The PDK used here is ASAP7 with modified .lib files: the timing, capacitance and power values were changed, while the .lef, .gds and wire RC files are unchanged. All results below are for the modified .lib, and differ from what the original PDK gives.

**config.mk**
```make
export PLATFORM = asap7
export DESIGN_NAME = reg_piso
export DESIGN_NICKNAME = d
export VERILOG_FILES = /design/src/rtl/reg_piso.sv
export SDC_FILE = /design/constraint.sdc
export NUM_CORES = 1
export LEC_CHECK = 0
export ABC_AREA = 1
export BC_NLDM_LIB_FILES = /design/modified/asap7sc7p5t_AO_RVT_FF_nldm_211120.lib /design/modified/asap7sc7p5t_INVBUF_RVT_FF_nldm_220122.lib /design/modified/asap7sc7p5t_OA_RVT_FF_nldm_211120.lib /design/modified/asap7sc7p5t_SIMPLE_RVT_FF_nldm_211120.lib /design/modified/asap7sc7p5t_SEQ_RVT_FF_nldm_220123.lib
export BUFFER_PORTS_ARGS = -buffer_cell BUFx4_ASAP7_75t_R
export CORE_MARGIN = 1.5
export CORE_UTILIZATION = 48
export CORNER = BC
export CTS_BUF_LIST = BUFx8_ASAP7_75t_R
export CTS_CLUSTER_DIAMETER = 50
export DETAILED_ROUTE_END_ITERATION = 8
export HOLD_SLACK_MARGIN = 2.0
export PLACE_DENSITY = 0.72
export SLEW_MARGIN = 20
export SYNTH_ARGS = -nofsm -noshare
export SYNTH_HDL_FRONTEND = slang
export SYNTH_SLANG_ARGS = --single-unit
```
**constraint.sdc**
```tcl
# times in ps, capacitances in fF
create_clock -name clk -period 210 [get_ports clk]
set_input_delay 10.5 -clock clk [delete_from_list [all_inputs] [get_ports clk]]
set_output_delay 10.5 -clock clk [all_outputs]
set_load 1 [all_outputs]
```
**src/rtl/reg_piso.sv**
```systemverilog
// reg_piso: parallel-in / serial-out register with load/ready handshake.
// A captured word is emitted one bit per cycle on q (MSB or LSB first),
// with q_valid marking frame bits and done pulsing on the final bit.
// Optional feature: define PISO_PARITY_EN to append an even-parity bit
// (XOR of the captured word) after the data bits.
// All outputs come straight from flops; reset is synchronous, active-high.

module reg_piso #(
    parameter int WIDTH     = 8,
    parameter int MSB_FIRST = 1
) (
    input  logic             clk,
    input  logic             reset,
    input  logic [WIDTH-1:0] d_in,
    input  logic             load,
    output logic             ready,
    output logic             q,
    output logic             q_valid,
    output logic             done
);

    localparam int             CNT_W      = $clog2(WIDTH);
    localparam logic [CNT_W-1:0] CNT_LAST   = CNT_W'(WIDTH - 1);
    localparam logic [CNT_W-1:0] CNT_PENULT = CNT_W'(WIDTH - 2);
    localparam logic [CNT_W-1:0] CNT_ONE    = CNT_W'(1);

`ifdef PISO_PARITY_EN
    typedef enum logic [1:0] {
        IDLE   = 2'd0,
        SHIFT  = 2'd1,
        PARITY = 2'd2
    } state_t;
`else
    typedef enum logic {
        IDLE  = 1'b0,
        SHIFT = 1'b1
    } state_t;
`endif

    // Bit presented first from a word, honouring the shift order.
    function automatic logic first_bit(input logic [WIDTH-1:0] w);
        return (MSB_FIRST != 0) ? w[WIDTH-1] : w[0];
    endfunction

    // Word after moving the next bit into the output position.
    function automatic logic [WIDTH-1:0] advance(input logic [WIDTH-1:0] w);
        return (MSB_FIRST != 0) ? {w[WIDTH-2:0], 1'b0} : {1'b0, w[WIDTH-1:1]};
    endfunction

`ifdef PISO_PARITY_EN
    // Even parity: the appended bit makes the total count of ones even.
    function automatic logic even_parity(input logic [WIDTH-1:0] w);
        return ^w;
    endfunction
`endif

    state_t             state_r, state_n_s;
    logic [WIDTH-1:0]   shift_r, shift_n_s;
    logic [CNT_W-1:0]   cnt_r,   cnt_n_s;
    logic               q_r,     q_n_s;
    logic               q_valid_r, q_valid_n_s;
    logic               done_r,  done_n_s;
    logic               ready_r, ready_n_s;
    logic               accept_s;
`ifdef PISO_PARITY_EN
    logic               par_r,   par_n_s;
`endif

    // A word is taken only when the block advertises ready in this cycle.
    assign accept_s = load && ready_r;

    // Next-state and next-output logic; outputs describe the upcoming cycle.
    always_comb begin
        state_n_s   = state_r;
        shift_n_s   = shift_r;
        cnt_n_s     = cnt_r;
        q_n_s       = 1'b0;
        q_valid_n_s = 1'b0;
        done_n_s    = 1'b0;
        ready_n_s   = 1'b1;
`ifdef PISO_PARITY_EN
        par_n_s     = par_r;
`endif
        if (accept_s) begin
            // Start a frame: first bit appears in the cycle after the accept.
            state_n_s   = SHIFT;
            shift_n_s   = d_in;
            cnt_n_s     = {CNT_W{1'b0}};
            q_n_s       = first_bit(d_in);
            q_valid_n_s = 1'b1;
            ready_n_s   = 1'b0;
`ifdef PISO_PARITY_EN
            par_n_s     = even_parity(d_in);
`endif
        end else begin
            case (state_r)
                IDLE: begin
                    state_n_s = IDLE;
                end
                SHIFT: begin
                    if (cnt_r != CNT_LAST) begin
                        state_n_s   = SHIFT;
                        cnt_n_s     = cnt_r + CNT_ONE;
                        shift_n_s   = advance(shift_r);
                        q_n_s       = first_bit(advance(shift_r));
                        q_valid_n_s = 1'b1;
`ifdef PISO_PARITY_EN
                        done_n_s    = 1'b0;
                        ready_n_s   = 1'b0;
`else
                        // The upcoming bit is the last one: flag it and reopen.
                        if (cnt_r == CNT_PENULT) begin
                            done_n_s  = 1'b1;
                            ready_n_s = 1'b1;
                        end else begin
                            done_n_s  = 1'b0;
                            ready_n_s = 1'b0;
                        end
`endif
                    end else begin
`ifdef PISO_PARITY_EN
                        state_n_s   = PARITY;
                        q_n_s       = par_r;
                        q_valid_n_s = 1'b1;
                        done_n_s    = 1'b1;
                        ready_n_s   = 1'b1;
`else
                        state_n_s   = IDLE;
`endif
                    end
                end
`ifdef PISO_PARITY_EN
                PARITY: begin
                    state_n_s = IDLE;
                end
`endif
                default: begin
                    state_n_s = IDLE;
                end
            endcase
        end
    end

    // State, datapath and output registers with synchronous reset priority.
    always_ff @(posedge clk) begin
        if (reset) begin
            state_r   <= IDLE;
            shift_r   <= {WIDTH{1'b0}};
            cnt_r     <= {CNT_W{1'b0}};
            q_r       <= 1'b0;
            q_valid_r <= 1'b0;
            done_r    <= 1'b0;
            ready_r   <= 1'b1;
`ifdef PISO_PARITY_EN
            par_r     <= 1'b0;
`endif
        end else begin
            state_r   <= state_n_s;
            shift_r   <= shift_n_s;
            cnt_r     <= cnt_n_s;
            q_r       <= q_n_s;
            q_valid_r <= q_valid_n_s;
            done_r    <= done_n_s;
            ready_r   <= ready_n_s;
`ifdef PISO_PARITY_EN
            par_r     <= par_n_s;
`endif
        end
    end

    assign ready   = ready_r;
    assign q       = q_r;
    assign q_valid = q_valid_r;
    assign done    = done_r;

endmodule

```
**asap7_excerpts/config.mk**
```make
# Excerpt of asap7/config.mk
# A value set with ?= is a default, which the design's own settings replace.
export DONT_USE_CELLS          = *x1p*_ASAP7* *xp*_ASAP7*
export DONT_USE_CELLS          += SDF* ICG*
export IO_PLACER_H             ?= M4
export IO_PLACER_V             ?= M5
export PLACE_DENSITY ?= 0.60
export MIN_ROUTING_LAYER       ?= M2
export MIN_CLK_ROUTING_LAYER   ?= M4
export MAX_ROUTING_LAYER       ?= M7
```
**asap7_excerpts/tech.lef**
```lef
# Excerpt of asap7/lef/asap7_tech_1x_201209.lef
LAYER M2
  TYPE ROUTING ;
  DIRECTION HORIZONTAL ;
  WIDTH 0.018 ;
  PITCH 0.045 0.036 ;
END M2
LAYER M3
  TYPE ROUTING ;
  DIRECTION VERTICAL ;
  PITCH 0.036 ;
  WIDTH 0.018 ;
END M3
LAYER M4
  TYPE ROUTING ;
  DIRECTION HORIZONTAL ;
  PITCH 0.048 ;
  WIDTH 0.024 ;
END M4
LAYER M5
  TYPE ROUTING ;
  DIRECTION VERTICAL ;
  PITCH 0.048 ;
  WIDTH 0.024 ;
END M5
LAYER M6
  TYPE ROUTING ;
  DIRECTION HORIZONTAL ;
  PITCH 0.064 ;
  WIDTH 0.032 ;
END M6
LAYER M7
  TYPE ROUTING ;
  DIRECTION VERTICAL ;
  PITCH 0.064 ;
  WIDTH 0.032 ;
  TYPE ROUTING ;
  DIRECTION VERTICAL ;
END M7
# Excerpt of asap7/lef/asap7sc7p5t_28_R_1x_220121a.lef
SITE asap7sc7p5t
  CLASS CORE ;
  SIZE 0.054 BY 0.270 ;
END asap7sc7p5t
```
**asap7_excerpts/setRC.tcl**
```tcl
# Excerpt of asap7/setRC.tcl
# kohm/um and fF/um, for estimates until the routed wires are extracted.
set_layer_rc -layer M2 -resistance 4.62311E-02 -capacitance 1.84542E-01
set_layer_rc -layer M3 -resistance 3.63251E-02 -capacitance 1.53955E-01
set_layer_rc -layer M4 -resistance 2.03083E-02 -capacitance 1.89434E-01
set_layer_rc -layer M5 -resistance 1.93005E-02 -capacitance 1.71593E-01
set_layer_rc -layer M6 -resistance 1.18619E-02 -capacitance 1.76146E-01
set_layer_rc -layer M7 -resistance 1.25311E-02 -capacitance 1.47030E-01
set_wire_rc -signal -resistance 3.23151E-02 -capacitance 1.73323E-01
set_wire_rc -clock -resistance 5.13971E-02 -capacitance 1.44549E-01
```
**asap7_excerpts/modified/cells.lib**
```liberty
/* modified .lib (not the original values) */
/* Excerpt of the modified library that the flow read. Cells: for some kinds of gate, the type with
   the most instances after synthesis of the first run. It also covers part of the worst setup path
   after layout of the first run. Some of that path's arcs have their delay table, with only the
   index points near the path's slews and loads. Where several tables fit an arc's edges, the
   slowest sets its delay; tables that set no delay on this path are left out. The other tables are
   samples, cut to their first index points. All files have the units and conditions of the first.
   Everything else is left out. */
/* /design/modified/asap7sc7p5t_AO_RVT_FF_nldm_211120.lib (modified) */
library (asap7sc7p5t_AO_RVT_FF_nldm_211120) {
  delay_model : table_lookup;
  capacitive_load_unit (1,ff);
  leakage_power_unit : "1pW";
  time_unit : "1ps";
  voltage_unit : "1V";
  nom_voltage : 0.77;
  lu_table_template (delay_template_7x7_x1) {
    variable_1 : input_net_transition;
    variable_2 : total_output_net_capacitance;
  }
  cell (AOI21x1_ASAP7_75t_R) {
    area : 0.11664;
    leakage_power () {
      value : 211.677;
    }
    pin (Y) {
      direction : output;
      function : "(!A1 * !B) + (!A2 * !B)";
      timing () {
        related_pin : "A2";
        timing_sense : negative_unate;
        timing_type : combinational;
        cell_rise (delay_template_7x7_x1) {
          index_1 ("10, 20");
          index_2 ("2.88, 5.76");
          values ( \
            "18.9563, 28.6027", \
            "22.127, 31.8688" \
          );
        }
      }
    }
    pin (A1) {
      direction : input;
      capacitance : 0.954638;
      rise_capacitance : 0.941926;
      fall_capacitance : 0.954638;
    }
    pin (A2) {
      direction : input;
      capacitance : 0.839123;
      rise_capacitance : 0.838407;
      fall_capacitance : 0.839123;
    }
    pin (B) {
      direction : input;
      capacitance : 0.956047;
      rise_capacitance : 0.956047;
      fall_capacitance : 0.95413;
    }
  }
}
/* /design/modified/asap7sc7p5t_INVBUF_RVT_FF_nldm_220122.lib (modified) */
library (asap7sc7p5t_INVBUF_RVT_FF_nldm_211120) {
  lu_table_template (delay_template_7x7_x1) {
    variable_1 : input_net_transition;
    variable_2 : total_output_net_capacitance;
  }
  cell (BUFx2_ASAP7_75t_R) {
    area : 0.0729;
    leakage_power () {
      value : 156.561;
    }
    pin (Y) {
      direction : output;
      function : "A";
      timing () {
        related_pin : "A";
        timing_sense : positive_unate;
        timing_type : combinational;
        cell_rise (delay_template_7x7_x1) {
          index_1 ("5, 10");
          index_2 ("1.44, 2.88");
          values ( \
            "10.6514, 12.571", \
            "11.9312, 13.846" \
          );
        }
      }
    }
    pin (A) {
      direction : input;
      capacitance : 0.565501;
      rise_capacitance : 0.565501;
      fall_capacitance : 0.565172;
    }
  }
  cell (INVx1_ASAP7_75t_R) {
    area : 0.04374;
    leakage_power () {
      value : 54.7952;
    }
    pin (Y) {
      direction : output;
      function : "!A";
      timing () {
        related_pin : "A";
        timing_sense : negative_unate;
        timing_type : combinational;
        cell_fall (delay_template_7x7_x1) {
          index_1 ("20, 40, 80");
          index_2 ("2.88, 5.76");
          values ( \
            "19.0973, 28.2614", \
            "24.8634, 36.2424", \
            "31.9479, 47.3838" \
          );
        }
      }
    }
    pin (A) {
      direction : input;
      capacitance : 0.670042;
      rise_capacitance : 0.670004;
      fall_capacitance : 0.670042;
    }
  }
}
/* /design/modified/asap7sc7p5t_OA_RVT_FF_nldm_211120.lib (modified) */
library (asap7sc7p5t_OA_RVT_FF_nldm_211120) {
  lu_table_template (delay_template_7x7_x1) {
    variable_1 : input_net_transition;
    variable_2 : total_output_net_capacitance;
  }
  power_lut_template (power_template_7x7_x1) {
    variable_1 : input_transition_time;
    variable_2 : total_output_net_capacitance;
  }
  cell (OAI21x1_ASAP7_75t_R) {
    area : 0.11664;
    leakage_power () {
      value : 151.098;
    }
    pin (Y) {
      direction : output;
      function : "(!A1 * !A2) + (!B)";
      timing () {
        related_pin : "B";
        timing_sense : negative_unate;
        timing_type : combinational;
        when : "(!A1 * A2)";
        cell_fall (delay_template_7x7_x1) {
          index_1 ("10, 20, 40");
          index_2 ("0.72, 1.44");
          values ( \
            "8.64036, 10.3976", \
            "10.7336, 13.0302", \
            "13.4368, 16.435" \
          );
        }
      }
      internal_power () {
        related_pin : "B";
        when : "(!A1 * A2)";
        rise_power (power_template_7x7_x1) {
          index_1 ("5, 10");
          index_2 ("0.72, 1.44");
          values ( \
            "0.313832, 0.3199", \
            "0.306561, 0.310223" \
          );
        }
      }
    }
    pin (A1) {
      direction : input;
      capacitance : 1.04094;
      rise_capacitance : 1.04094;
      fall_capacitance : 1.02893;
    }
    pin (A2) {
      direction : input;
      capacitance : 0.906293;
      rise_capacitance : 0.905192;
      fall_capacitance : 0.906293;
    }
    pin (B) {
      direction : input;
      capacitance : 1.15827;
      rise_capacitance : 1.15775;
      fall_capacitance : 1.15827;
    }
  }
}
/* /design/modified/asap7sc7p5t_SIMPLE_RVT_FF_nldm_211120.lib (modified) */
library (asap7sc7p5t_SIMPLE_RVT_FF_nldm_250407) {
  lu_table_template (delay_template_7x7) {
    variable_1 : input_net_transition;
    variable_2 : total_output_net_capacitance;
  }
  power_lut_template (power_template_7x7) {
    variable_1 : input_transition_time;
    variable_2 : total_output_net_capacitance;
  }
  cell (AND3x1_ASAP7_75t_R) {
    area : 0.08748;
    cell_leakage_power : 98.0131;
    leakage_power () {
      value : 98.0131;
    }
    pin (Y) {
      direction : output;
      function : "(A * B * C)";
      timing () {
        related_pin : "A";
        timing_sense : positive_unate;
        timing_type : combinational;
        cell_rise (delay_template_7x7) {
          index_1 ("5, 10, 20");
          index_2 ("0.72, 1.44, 2.88");
          values ( \
            "12.5068, 14.5395, 18.0104", \
            "13.5039, 15.5253, 18.9908", \
            "15.4803, 17.5123, 20.9888" \
          );
        }
      }
    }
    pin (A) {
      direction : input;
      capacitance : 0.601056;
      rise_capacitance : 0.600228;
      fall_capacitance : 0.601056;
    }
    pin (B) {
      direction : input;
      capacitance : 0.563451;
      rise_capacitance : 0.563451;
      fall_capacitance : 0.553174;
    }
    pin (C) {
      direction : input;
      capacitance : 0.593784;
      rise_capacitance : 0.593784;
      fall_capacitance : 0.5828;
    }
  }
  cell (NAND2x1_ASAP7_75t_R) {
    area : 0.08748;
    cell_leakage_power : 170.873;
    leakage_power () {
      value : 170.873;
    }
    pin (Y) {
      direction : output;
      function : "(!A) + (!B)";
      timing () {
        related_pin : "A";
        timing_sense : negative_unate;
        timing_type : combinational;
        cell_rise (delay_template_7x7) {
          index_1 ("20, 40, 80, 160");
          index_2 ("0.72, 1.44");
          values ( \
            "15.122, 18.0698", \
            "20.2858, 24.0743", \
            "27.8313, 32.8007", \
            "39.2682, 45.8634" \
          );
        }
      }
      internal_power () {
        related_pin : "B";
        rise_power (power_template_7x7) {
          index_1 ("5, 10");
          index_2 ("0.72, 1.44, 2.88");
          values ( \
            "0.178704, 0.195382, 0.210641", \
            "0.162989, 0.177458, 0.194288" \
          );
        }
      }
    }
    pin (A) {
      direction : input;
      capacitance : 1.07898;
      rise_capacitance : 1.07898;
      fall_capacitance : 1.04531;
    }
    pin (B) {
      direction : input;
      capacitance : 1.08055;
      rise_capacitance : 1.07894;
      fall_capacitance : 1.08055;
    }
  }
  cell (NOR2x1_ASAP7_75t_R) {
    area : 0.08748;
    cell_leakage_power : 68.8093;
    leakage_power () {
      value : 68.8093;
    }
    pin (Y) {
      direction : output;
      function : "(!A * !B)";
    }
    pin (A) {
      direction : input;
      capacitance : 1.02407;
      rise_capacitance : 0.989585;
      fall_capacitance : 1.02407;
    }
    pin (B) {
      direction : input;
      capacitance : 1.03794;
      rise_capacitance : 1.03794;
      fall_capacitance : 1.0361;
    }
  }
  cell (NOR2x2_ASAP7_75t_R) {
    area : 0.1458;
    pin (Y) {
      direction : output;
      function : "(!A * !B)";
      timing () {
        related_pin : "A";
        timing_sense : negative_unate;
        timing_type : combinational;
        cell_fall (delay_template_7x7) {
          index_1 ("20, 40");
          index_2 ("1.44, 2.88, 5.76");
          values ( \
            "10.3941, 12.6294, 16.3813", \
            "13.3642, 16.3042, 21.1724" \
          );
        }
      }
    }
    pin (A) {
      direction : input;
      capacitance : 1.98181;
      rise_capacitance : 1.91645;
      fall_capacitance : 1.98181;
    }
    pin (B) {
      direction : input;
      capacitance : 2.09299;
      rise_capacitance : 2.09299;
      fall_capacitance : 2.08902;
    }
  }
  cell (OR2x2_ASAP7_75t_R) {
    area : 0.08748;
    cell_leakage_power : 256.318;
    leakage_power () {
      value : 256.318;
    }
    pin (Y) {
      direction : output;
      function : "(A) + (B)";
      timing () {
        related_pin : "A";
        timing_sense : positive_unate;
        timing_type : combinational;
        cell_rise (delay_template_7x7) {
          index_1 ("5, 10");
          index_2 ("1.44, 2.88, 5.76");
          values ( \
            "15.2836, 17.8037, 22.2465", \
            "16.9535, 19.4672, 23.9181" \
          );
        }
      }
    }
    pin (A) {
      direction : input;
      capacitance : 0.556895;
      rise_capacitance : 0.544666;
      fall_capacitance : 0.556895;
    }
    pin (B) {
      direction : input;
      capacitance : 0.554881;
      rise_capacitance : 0.554881;
      fall_capacitance : 0.554327;
    }
  }
}
/* /design/modified/asap7sc7p5t_SEQ_RVT_FF_nldm_220123.lib (modified) */
library (asap7sc7p5t_SEQ_RVT_FF_nldm_220123) {
  lu_table_template (delay_template_7x7) {
    variable_1 : input_net_transition;
    variable_2 : total_output_net_capacitance;
  }
  power_lut_template (passive_power_template_7x1) {
    variable_1 : input_transition_time;
  }
  cell (DFFHQNx1_ASAP7_75t_R) {
    area : 0.2916;
    leakage_power () {
      value : 378.252;
    }
    pin (QN) {
      direction : output;
      function : "IQN";
      timing () {
        related_pin : "CLK";
        timing_sense : non_unate;
        timing_type : rising_edge;
        cell_rise (delay_template_7x7) {
          index_1 ("5, 10");
          index_2 ("2.88, 5.76, 11.52");
          values ( \
            "35.7276, 43.3856, 56.7906", \
            "37.0206, 44.6958, 58.1118" \
          );
        }
      }
    }
    pin (CLK) {
      direction : input;
      capacitance : 0.401948;
      rise_capacitance : 0.398436;
      fall_capacitance : 0.401948;
      internal_power () {
        when : "(!D * !QN)";
        fall_power (passive_power_template_7x1) {
          index_1 ("5, 10");
          values ( \
            "0.773734, 0.767489" \
          );
        }
      }
    }
    pin (D) {
      direction : input;
      capacitance : 0.478439;
      rise_capacitance : 0.478439;
      fall_capacitance : 0.476827;
    }
    ff (IQN,IQNN) {
      clocked_on : "CLK";
      next_state : "!D";
    }
  }
}
```
The following results are with the modified .lib, not the original.
# [The excerpt's cells in the synthesized netlist of the first run]
[synth_cell_usage] lib_cell="INVx1" count=19 area_um2=0.831
[synth_cell_usage] lib_cell="NAND2x1" count=16 area_um2=1.400
[synth_cell_usage] lib_cell="DFFHQNx1" count=14 area_um2=4.082
[synth_cell_usage] lib_cell="OAI21x1" count=12 area_um2=1.400
[synth_cell_usage] lib_cell="AND3x1" count=8 area_um2=0.700
[synth_cell_usage] lib_cell="NOR2x1" count=3 area_um2=0.262
[synth_cell_usage] lib_cell="AOI21x1" count=2 area_um2=0.233
[synth_cell_usage] lib_cell="NOR2x2" count=1 area_um2=0.146
[synth_cell_usage] lib_cell="OR2x2" count=1 area_um2=0.087
[synth_cell_usage] lib_cell="BUFx2" count=1 area_um2=0.073
[synth_cell_usage] lib_cell="types not in the excerpt (4)" count=13 area_um2=1.239
[synth_cell_usage] lib_cell="all cells" count=90 area_um2=10.454

# [Slew, load and delay along the final worst setup path of the first run]
# With extracted wires. A load is pins plus wire; the timer also models wire resistance, so a delay can differ from the table's value at that load.
[layout_path_start] path_type="reg-to-reg" launch_clock_arrival_ps=26.6
[layout_path_arcs] lib_cell="DFFHQNx1" pins="CLK->QN" edges="rise->rise" input_wire_delay_ps=0.0 input_transition_ps=7.4 fanout=4 load_fF=4.44 cell_delay_ps=40.4 out_arrival_ps=67.0
[layout_path_arcs] lib_cell="NOR2x2" pins="A->Y" edges="rise->fall" input_wire_delay_ps=0.1 input_transition_ps=30.0 fanout=4 load_fF=2.78 cell_delay_ps=14.2 out_arrival_ps=81.3
[layout_path_arcs] lib_cell="AOI21x1" pins="A2->Y" edges="fall->rise" input_wire_delay_ps=0.2 input_transition_ps=15.5 fanout=4 load_fF=3.97 cell_delay_ps=24.3 out_arrival_ps=105.8
[layout_path_arcs] lib_cell="INVx1" pins="A->Y" edges="rise->fall" input_wire_delay_ps=0.3 input_transition_ps=41.5 fanout=4 load_fF=4.94 cell_delay_ps=33.2 out_arrival_ps=139.2
[layout_path_arcs] lib_cell="NAND2x1" pins="A->Y" edges="fall->rise" input_wire_delay_ps=0.5 input_transition_ps=45.5 fanout=1 load_fF=1.22 cell_delay_ps=24.0 out_arrival_ps=163.7
[layout_path_arcs] lib_cell="OAI21x1" pins="B->Y" edges="rise->fall" input_wire_delay_ps=0.1 input_transition_ps=25.3 fanout=1 load_fF=0.56 cell_delay_ps=10.9 out_arrival_ps=174.7
[layout_capture] t_arrival_ps=174.8 required_time_ps=232.7 slack_ps=58.0

The following results are with the modified .lib, not the original.
==> results.toml, run 1 <==
[clock_tree]
clockRootBuffer = "BUFx8"
postCtsHoldBufs = 0
cts_setup_buffers = 0
clockBufferDepth = 2
worstSkewPairLatency_ps = 27
clkTransAtPathRegs_ps = 8
cts-buffers-inserted = 3
cts_tree = "built"
htree_levels = 1
clock-sinks = 14
cts_resized = 0

[power_and_ir_drop]
internal_power_w = 0.000193
cellPowerDensity_mw_per_mm2 = 18400
total_power_w = 0.000250
ir_drop_mv = 7.17
power_leakage_nw = 16.9
power_switching_w = 0.0000578
swShare = 0.231
p_seq_frac = 0.481
power_frac_comb = 0.156
pwr-share-clk = 0.363

[layout]
final_area_um2 = 13.6
area_growth_pct = 30.3
multiInputGateArea_um2 = 5.37
nets = 121
ff_latch_area_um2 = 4.08
n_antenna_cell = 0
layout-drive-gt1-share = 0.303
nFillCells = 110

[detailed_routing]
wl_per_cell_um = 1.12
wl_m4_um = 18
via_per_inst = 5.00
wl_um = 158
vias = 705
detail_route.iter0.violations = 16
wl_m2_um = 71
dr.pass1.iters = 2
drc = 0
ant_nets = 0
m3_length_um = 62

[yosys]
synth-xor-area-share = 0
synth-seq-area-share = 0.391
synth_fa_ha_area_frac = 0
yosysWarnings = 1
yosysUniqueCellTypes = 14
syn_nets = 101
synth_comb_area_leader = "simple AND/OR/NAND/NOR gates"
yosys_register_bits = 14
synth.cell_area_um2 = 10.5
synthCells = 90
syn_area_per_cell_um2 = 0.116
yosys.area_share.simple = 0.282
synth_compound_area_frac = 0.232

[sta]
skew_ps = 0.695
hold_viol_final = 0
min_period_ps = 152
fin_crit_sh = 0.724
tns_ps = 0
fmax_mhz = 6580
slew_headroom = 0.812
setup_viol = 0
tightest_slew_ps = 60.0
slew_viol_final = 0
rsz0062_at_grt = "no"

[placed_design]
port_buffers = 14
dp_hpwl_um = 128
gp_congestion = 0.480
dpl_cell_area_um2 = 12.9

[floorplanning]
die_y_um = 7.67
initial_core_util = 0.521
dieArea_um2 = 58.8
ioPinCount = 15
die_x_um = 7.67
core_area_um2 = 20.1
rows = 16

[critical_path]
critPathKind = "flop to flop"
critPathCaptureType = "flop"
critPathArrivalTime_ps = 175
crit_path_max_fanout = 4
cp.required_ps = 233
r2r_setup_slack_ps = 58
start_kind = "flop"

[run]
max-cap-violations = 0

[run_status]
status = "finished, final reports clean"

[global_routing]
grt_overflow = 0
grt_pass1_wl_um = 288
grt_pass1_vias = 681
track_usage = 0.0386
grt_start_max_net_pins = 13

[min_path]
hold_class = "input pin to flop"
-- layer usage --
layer | GRT usage | up-vias | part of all wire
M1 | - | 316 | -
M2 | 0.0927 | 347 | 0.45
M3 | 0.0608 | 33 | 0.39
M4 | 0.0212 | 9 | 0.11
M5 | 0.0165 | 0 | 0.032
M6 | 0 | 0 | 0
M7 | 0 | - | 0
-- kinds of logic after synthesis --
family | count (synthesis)
AO/OA/AOI/OAI | 22
buffers and inverters | 21
flip-flops | 14
AND/OR/NAND/NOR | 33
-- power by group through the flow --
| stage | Clock, W | Sequential (W) | Combinational (W) |
|---|---|---|---|
| CTS | 0.0000916 | 0.000121 | 0.0000395 |
| floorplan | 0 | 0.000122 | 0.0000281 |
| global placement | 0 | 0.000123 | 0.0000392 |
| detailed placement | 0 | 0.000123 | 0.0000393 |
| finish | 0.0000908 | 0.000121 | 0.0000391 |
| global route | 0.0000942 | 0.000121 | 0.0000417 |
-- metrics by stage --
| step | worst slack, ps | hold WS (ps) | utilization | cells |
|---|---|---|---|---|
| 4_1_cts | 58.3 | 13.2 | 0.679 | 141 |
| 3_5_place_dp | 54.8 | 38.3 | 0.644 | 137 |
| 2_1_floorplan | 63.2 | 24.9 | - | 90 |
| 6_report | 58.0 | 13.2 | 0.679 | 141 |
| 3_3_place_gp | 57.0 | 38.0 | 0.644 | 137 |
| 5_1_grt | 50.6 | 13.9 | 0.679 | 141 |
-- layout make-up --
class,count,share of cell area
Multi-Input combinational cell,55,0.394
Tap cell,32,0.0685
Inverter,20,0.0685
Clock buffer,4,0.0514
Sequential cell,14,0.300
Timing Repair Buffer,16,0.118
-- worst paths after layout --
kind / cells after the start / start / to
min reg2reg: 1 / cnt_r[1] / cnt_r[1]
max: 5 / cnt_r[0] / shift_r[3]
min: 4 / reset / shift_r[5]
max reg2reg: 5 / cnt_r[0] / shift_r[3]
-- cells in the final DEF (no fill, tap or decap) --
cell type | Yosys | layout
INVx1 | 19 | 19
NAND2x1 | 16 | 16
DFFHQNx1 | 14 | 14
BUFx4 | 0 | 14
OAI21x1 | 12 | 12
AND3x1 | 8 | 8
OA21x2 | 6 | 6
AND2x2 | 4 | 4
BUFx8 | 0 | 4
NOR2x1 | 3 | 3
AOI21x1 | 2 | 2
AO21x1 | 2 | 2
BUFx3 | 0 | 2
NOR2x2 | 1 | 1
INVx5 | 1 | 1
OR2x2 | 1 | 1
-- critical path: stages (launching register included) --
cell and delay (ps):
DFFHQNx1 40, NOR2x2 14, AOI21x1 24, INVx1 33, NAND2x1 24, OAI21x1 11
-- registers in the layout, summed over array words and instances, names as in the netlist --
register  count
shift_r       7
cnt_r         3
done          1
q             1
q_valid       1
ready         1
-- Yosys cell counts --
cell type	count	area, µm²
INVx1	19	0.831
NAND2x1	16	1.40
DFFHQNx1	14	4.08
OAI21x1	12	1.40
AND3x1	8	0.700
OA21x2	6	0.612
AND2x2	4	0.350
NOR2x1	3	0.262
AO21x1	2	0.175
AOI21x1	2	0.233
BUFx2	1	0.0729
INVx5	1	0.102
NOR2x2	1	0.146
OR2x2	1	0.0875
No activity file was read; power rests on OpenSTA's default activity.
==> run 2: changes to the inputs <==
Clock period 210 ps to 147 ps, I/O delays scaled along.
The following results are with the modified .lib, not the original.
==> run 2 against run 1 <==
Against the previous run: final cell count grew 2.8%; via count grew 2.1%; die area unchanged; cell area is 2.0% higher; core utilization is 1.4 points higher; clock skew down 0.13 ps; critical path depth is the same; sequential power increased by 42%.
==> results.toml, run 2 (synthesized netlist as in run 1, its figures left out) <==
[run_status]
status = "finished, final reports clean"

[power_and_ir_drop]
ir_drop_mv = 8.50
power_leakage_nw = 17.3
cellPowerDensity_mw_per_mm2 = 24400
total_power_w = 0.000339

[sta]
slew_headroom = 0.836
tns_ps = 0
hold_slack_ps = 9.05
fin_crit_sh = 0.907
fmax_mhz = 7500
tightest_slew_ps = 52.6
hold_viol_final = 0
setup_viol = 0
skew_ps = 0.568
min_period_ps = 133
rsz0062_at_grt = "no"
slew_viol_final = 0

[placed_design]
port_buffers = 14
dp_hpwl_um = 143
gp_congestion = 0.475
dpl_cell_area_um2 = 13.4

[clock_tree]
clockRootBuffer = "BUFx8"
cts_tree = "built"
postCtsHoldBufs = 0
clkTransAtPathRegs_ps = 7
clockBufferDepth = 2
htree_levels = 1
cts-buffers-inserted = 3
worstSkewPairLatency_ps = 26
clock-sinks = 14

[critical_path]
cp.required_ps = 169
crit_buf_inv = 1
cpMaxStageDelayCell = "DFFHQNx1"
rr_startpoint = "cnt_r[0]"
cpPeakStageDelay_ps = 40
critPathArrivalTime_ps = 156
start_kind = "flop"
crit_chain = "NOR2x2, AOI21x1, INVx2, NAND2x1, OAI21x1"
crit_family = "flip-flops"
critPathCaptureType = "flop"
crit_path_max_fanout = 4
critPathKind = "flop to flop"
crit_start = "cnt_r[0]"

[detailed_routing]
dr.pass1.iters = 2
wl_m2_um = 75
drc = 0
m3_length_um = 66
topRoutingLayerUsed = "M5"
ant_nets = 0
wl_um = 167
wl_per_cell_um = 1.15
detail_route.iter0.violations = 2
vias = 720
wl_m4_um = 18
via_per_inst = 4.97

[min_path]
min_from = "reset"
hold_class = "input pin to flop"

[floorplanning]
ioPinCount = 15
core_area_um2 = 20.1
rows = 16
initial_core_util = 0.521
die_y_um = 7.67
dieArea_um2 = 58.8
die_x_um = 7.67

[layout]
largestRegisters = "shift_r (7), cnt_r (3)"
nets = 126
largest_register_ffs = 7
nFillCells = 111
layout-drive-gt1-share = 0.336
multiInputGateArea_um2 = 5.37
ff_latch_area_um2 = 4.08
largest-register = "shift_r"
area_growth_pct = 32.9
layout_commonest_cell = "INVx1"
n_antenna_cell = 0
final_area_um2 = 13.9
final_cell_mix = "18 x INVx1, 16 x NAND2x1, 14 x DFFHQNx1, 14 x BUFx4, 12 x OAI21x1"

[global_routing]
grt_pass1_vias = 712
track_usage = 0.0391
grt_pass1_wl_um = 282
grt_overflow = 0
grt_start_max_net_pins = 8

[run]
max-cap-violations = 0
[run 2: metrics by stage]
step / util / worst slack [ps] / cells
after floorplan: - / 0.210 / 90
after global placement: 0.666 / 3.66 / 142
after detailed placement: 0.666 / 0.555 / 142
after CTS: 0.692 / 3.63 / 145
after global routing: 0.693 / 9.45 / 145
final: 0.693 / 13.7 / 145
[run 2: worst paths after layout]
kind	endpoint	slack, ps	cells after the start
worst max-delay path	shift_r[3]	14	5
worst min-delay path	shift_r[5]	9	4
worst max register to register	shift_r[3]	14	5
worst min register to register	cnt_r[1]	38	1
[run 2: report_power, final]
part / internal, W / switching [W] / total (W)
Sequential: 0.000166 / 0.00000569 / 0.000172
Combinational: 0.0000269 / 0.0000347 / 0.0000616
Clock: 0.0000646 / 0.0000406 / 0.000105
Total: 0.000257 / 0.0000810 / 0.000339
[run 2: timing repair]
item | in CTS | in global routing
gates resized for setup | 0 | 1
endpoints found under the setup margin | 0 | 3
setup buffers | 0 | 0
[run 2: layout make-up]
type                    instances  area share
multi-input cells              55       0.386
repair buffers                 21       0.147
well taps                      32      0.0672
inverters                      20      0.0682
flip-flops and latches         14       0.294
clock buffers                   3      0.0378
[run 2: metal layers]
| metal | track usage | up-vias |
|---|---|---|
| M5 | 0.0222 | 0 |
| M4 | 0.0212 | 9 |
| M3 | 0.0619 | 30 |
| M2 | 0.0890 | 356 |
| M1 | - | 325 |
| M7 | 0 | - |
| M6 | 0 | 0 |
[run 2: worst min-delay path, cell delays in order]
cell and delay, ps:
BUFx4 12, NOR2x1 7, NAND2x1 10, OAI21x1 6
==> run 3: changes to the inputs <==
Settings changed: CORE_MARGIN 1.5 to 1.
The following results are with the modified .lib, not the original.
==> run 3 against run 2 <==
Against the previous run: clock skew increased by 0.066 ps; register-to-register slack worse by 6 ps; fmax fell by 4.1%; combinational power is 3% lower; cell area up 0.42%; critical path depth stayed put; sequential power about the same.
==> results.toml, run 3 (synthesized netlist as in run 1, its figures left out) <==
[floorplanning]
core_area_um2 = 19.8
rows = 16
ioPinCount = 15
die_x_um = 6.67
die_y_um = 6.67
initial_core_util = 0.527
dieArea_um2 = 44.4

[critical_path]
crit_buf_inv = 1
critPathKind = "flop to flop"
crit_start = "ready"
path_common_cell = "OAI21x1"
critPathCaptureType = "flop"
critPathArrivalTime_ps = 158
crit_chain = "INVx1, NAND2x1, OAI21x1, OAI21x1, AND2x2"
cpPeakStageDelay_ps = 39
crit_path_max_fanout = 7
rr_startpoint = "ready"
start_kind = "flop"
cp.required_ps = 166
crit_family = "simple AND/OR/NAND/NOR gates"
cpMaxStageDelayCell = "DFFHQNx1"

[sta]
slew_viol_final = 0
slew_headroom = 0.839
hold_slack_ps = 11.7
setup_viol = 0
rsz0062_at_grt = "no"
hold_viol_final = 0
fin_crit_sh = 0.945
skew_ps = 0.634
fmax_mhz = 7200
tightest_slew_ps = 51.5
tns_ps = 0
setup_ws_ps = 8.02
min_period_ps = 139

[global_routing]
grt_start_max_net_pins = 9
grt_pass1_vias = 734
grt_overflow = 0
track_usage = 0.0555
grt_pass1_wl_um = 300

[layout]
nFillCells = 121
largestRegisters = "shift_r (7), cnt_r (3)"
largest_register_ffs = 7
layout_commonest_cell = "INVx1"
layout-drive-gt1-share = 0.330
final_cell_mix = "18 x INVx1, 16 x NAND2x1, 14 x DFFHQNx1, 14 x BUFx4, 12 x OAI21x1"
largest-register = "shift_r"
n_antenna_cell = 0
nets = 124
area_growth_pct = 33.5

[power_and_ir_drop]
total_power_w = 0.000363
cellPowerDensity_mw_per_mm2 = 26000
power_leakage_nw = 17.4
ir_drop_mv = 8.42

[clock_tree]
cts_resized = 0
worstSkewPairLatency_ps = 27
htree_levels = 1
clock-sinks = 14
postCtsHoldBufs = 0
cts-buffers-inserted = 3
cts_tree = "built"
clkTransAtPathRegs_ps = 8
clockBufferDepth = 2
clockRootBuffer = "BUFx8"
cts_setup_buffers = 0

[min_path]
hold_class = "input pin to flop"
min_from = "reset"

[detailed_routing]
m3_length_um = 68
via_per_inst = 5.03
wl_um = 168
drc = 0
vias = 724
wl_per_cell_um = 1.17
ant_nets = 0
dr.pass1.iters = 2
wl_m4_um = 13
detail_route.iter0.violations = 5
wl_m2_um = 78

[run_status]
status = "finished, final reports clean"

[placed_design]
port_buffers = 14
gp_congestion = 0.476
place_ws_ps = 1.59
dp_hpwl_um = 142

[run]
max-cap-violations = 0
==> run 3: changes by cell type in the layout (fill, tap and decap cells not counted), sizes merged <==
| cell | change |
|---|---|
| BUF | -1 |
==> run 3: worst min-delay path, cell delays in order <==
cell and delay [ps]:
BUFx4 12, NOR2x1 8, NAND2x1 12, OAI21x1 6
==> run 3: stage by stage <==
step,utilization,instance area (µm²),cells
after floorplan,-,10.5,90
after global placement,0.668,13.2,140
after detailed placement,0.668,13.2,140
after CTS,0.703,13.9,144
after global routing,0.704,14.0,144
final,0.704,14.0,144
==> run 3: metal layers <==
metal  share of wire  vias to the layer above  GRT usage
M4             0.077                       11     0.0233
M2              0.46                      354      0.132
M7                 0                        -          0
M1                 -                      323          -
M6                 0                        0          0
M5             0.048                        0     0.0288
M3              0.40                       36     0.0921
==> run 3: where the power goes <==
part / switching (W) / total [W] / internal [W]
clock network: 0.0000448 / 0.000131 / 0.0000859
logic: 0.0000338 / 0.0000599 / 0.0000261
registers: 0.00000660 / 0.000172 / 0.000166
total: 0.0000852 / 0.000363 / 0.000278
==> run 3: area by class of cell <==
type                       count  area (µm²)  area share
multi-input combinational     55        5.37       0.385
sequential                    14        4.08       0.293
timing repair buffer          19        1.92       0.138
inverter                      20       0.948      0.0679
tap                           32       0.933      0.0669
clock buffer                   4       0.700      0.0502
==> run 3: path summary, 6_finish.rpt <==
check | to | slack [ps] | cells after the start
max | shift_r[0] | 8 | 5
max reg2reg | shift_r[0] | 8 | 5
min reg2reg | cnt_r[1] | 38 | 1
min | shift_r[5] | 12 | 4
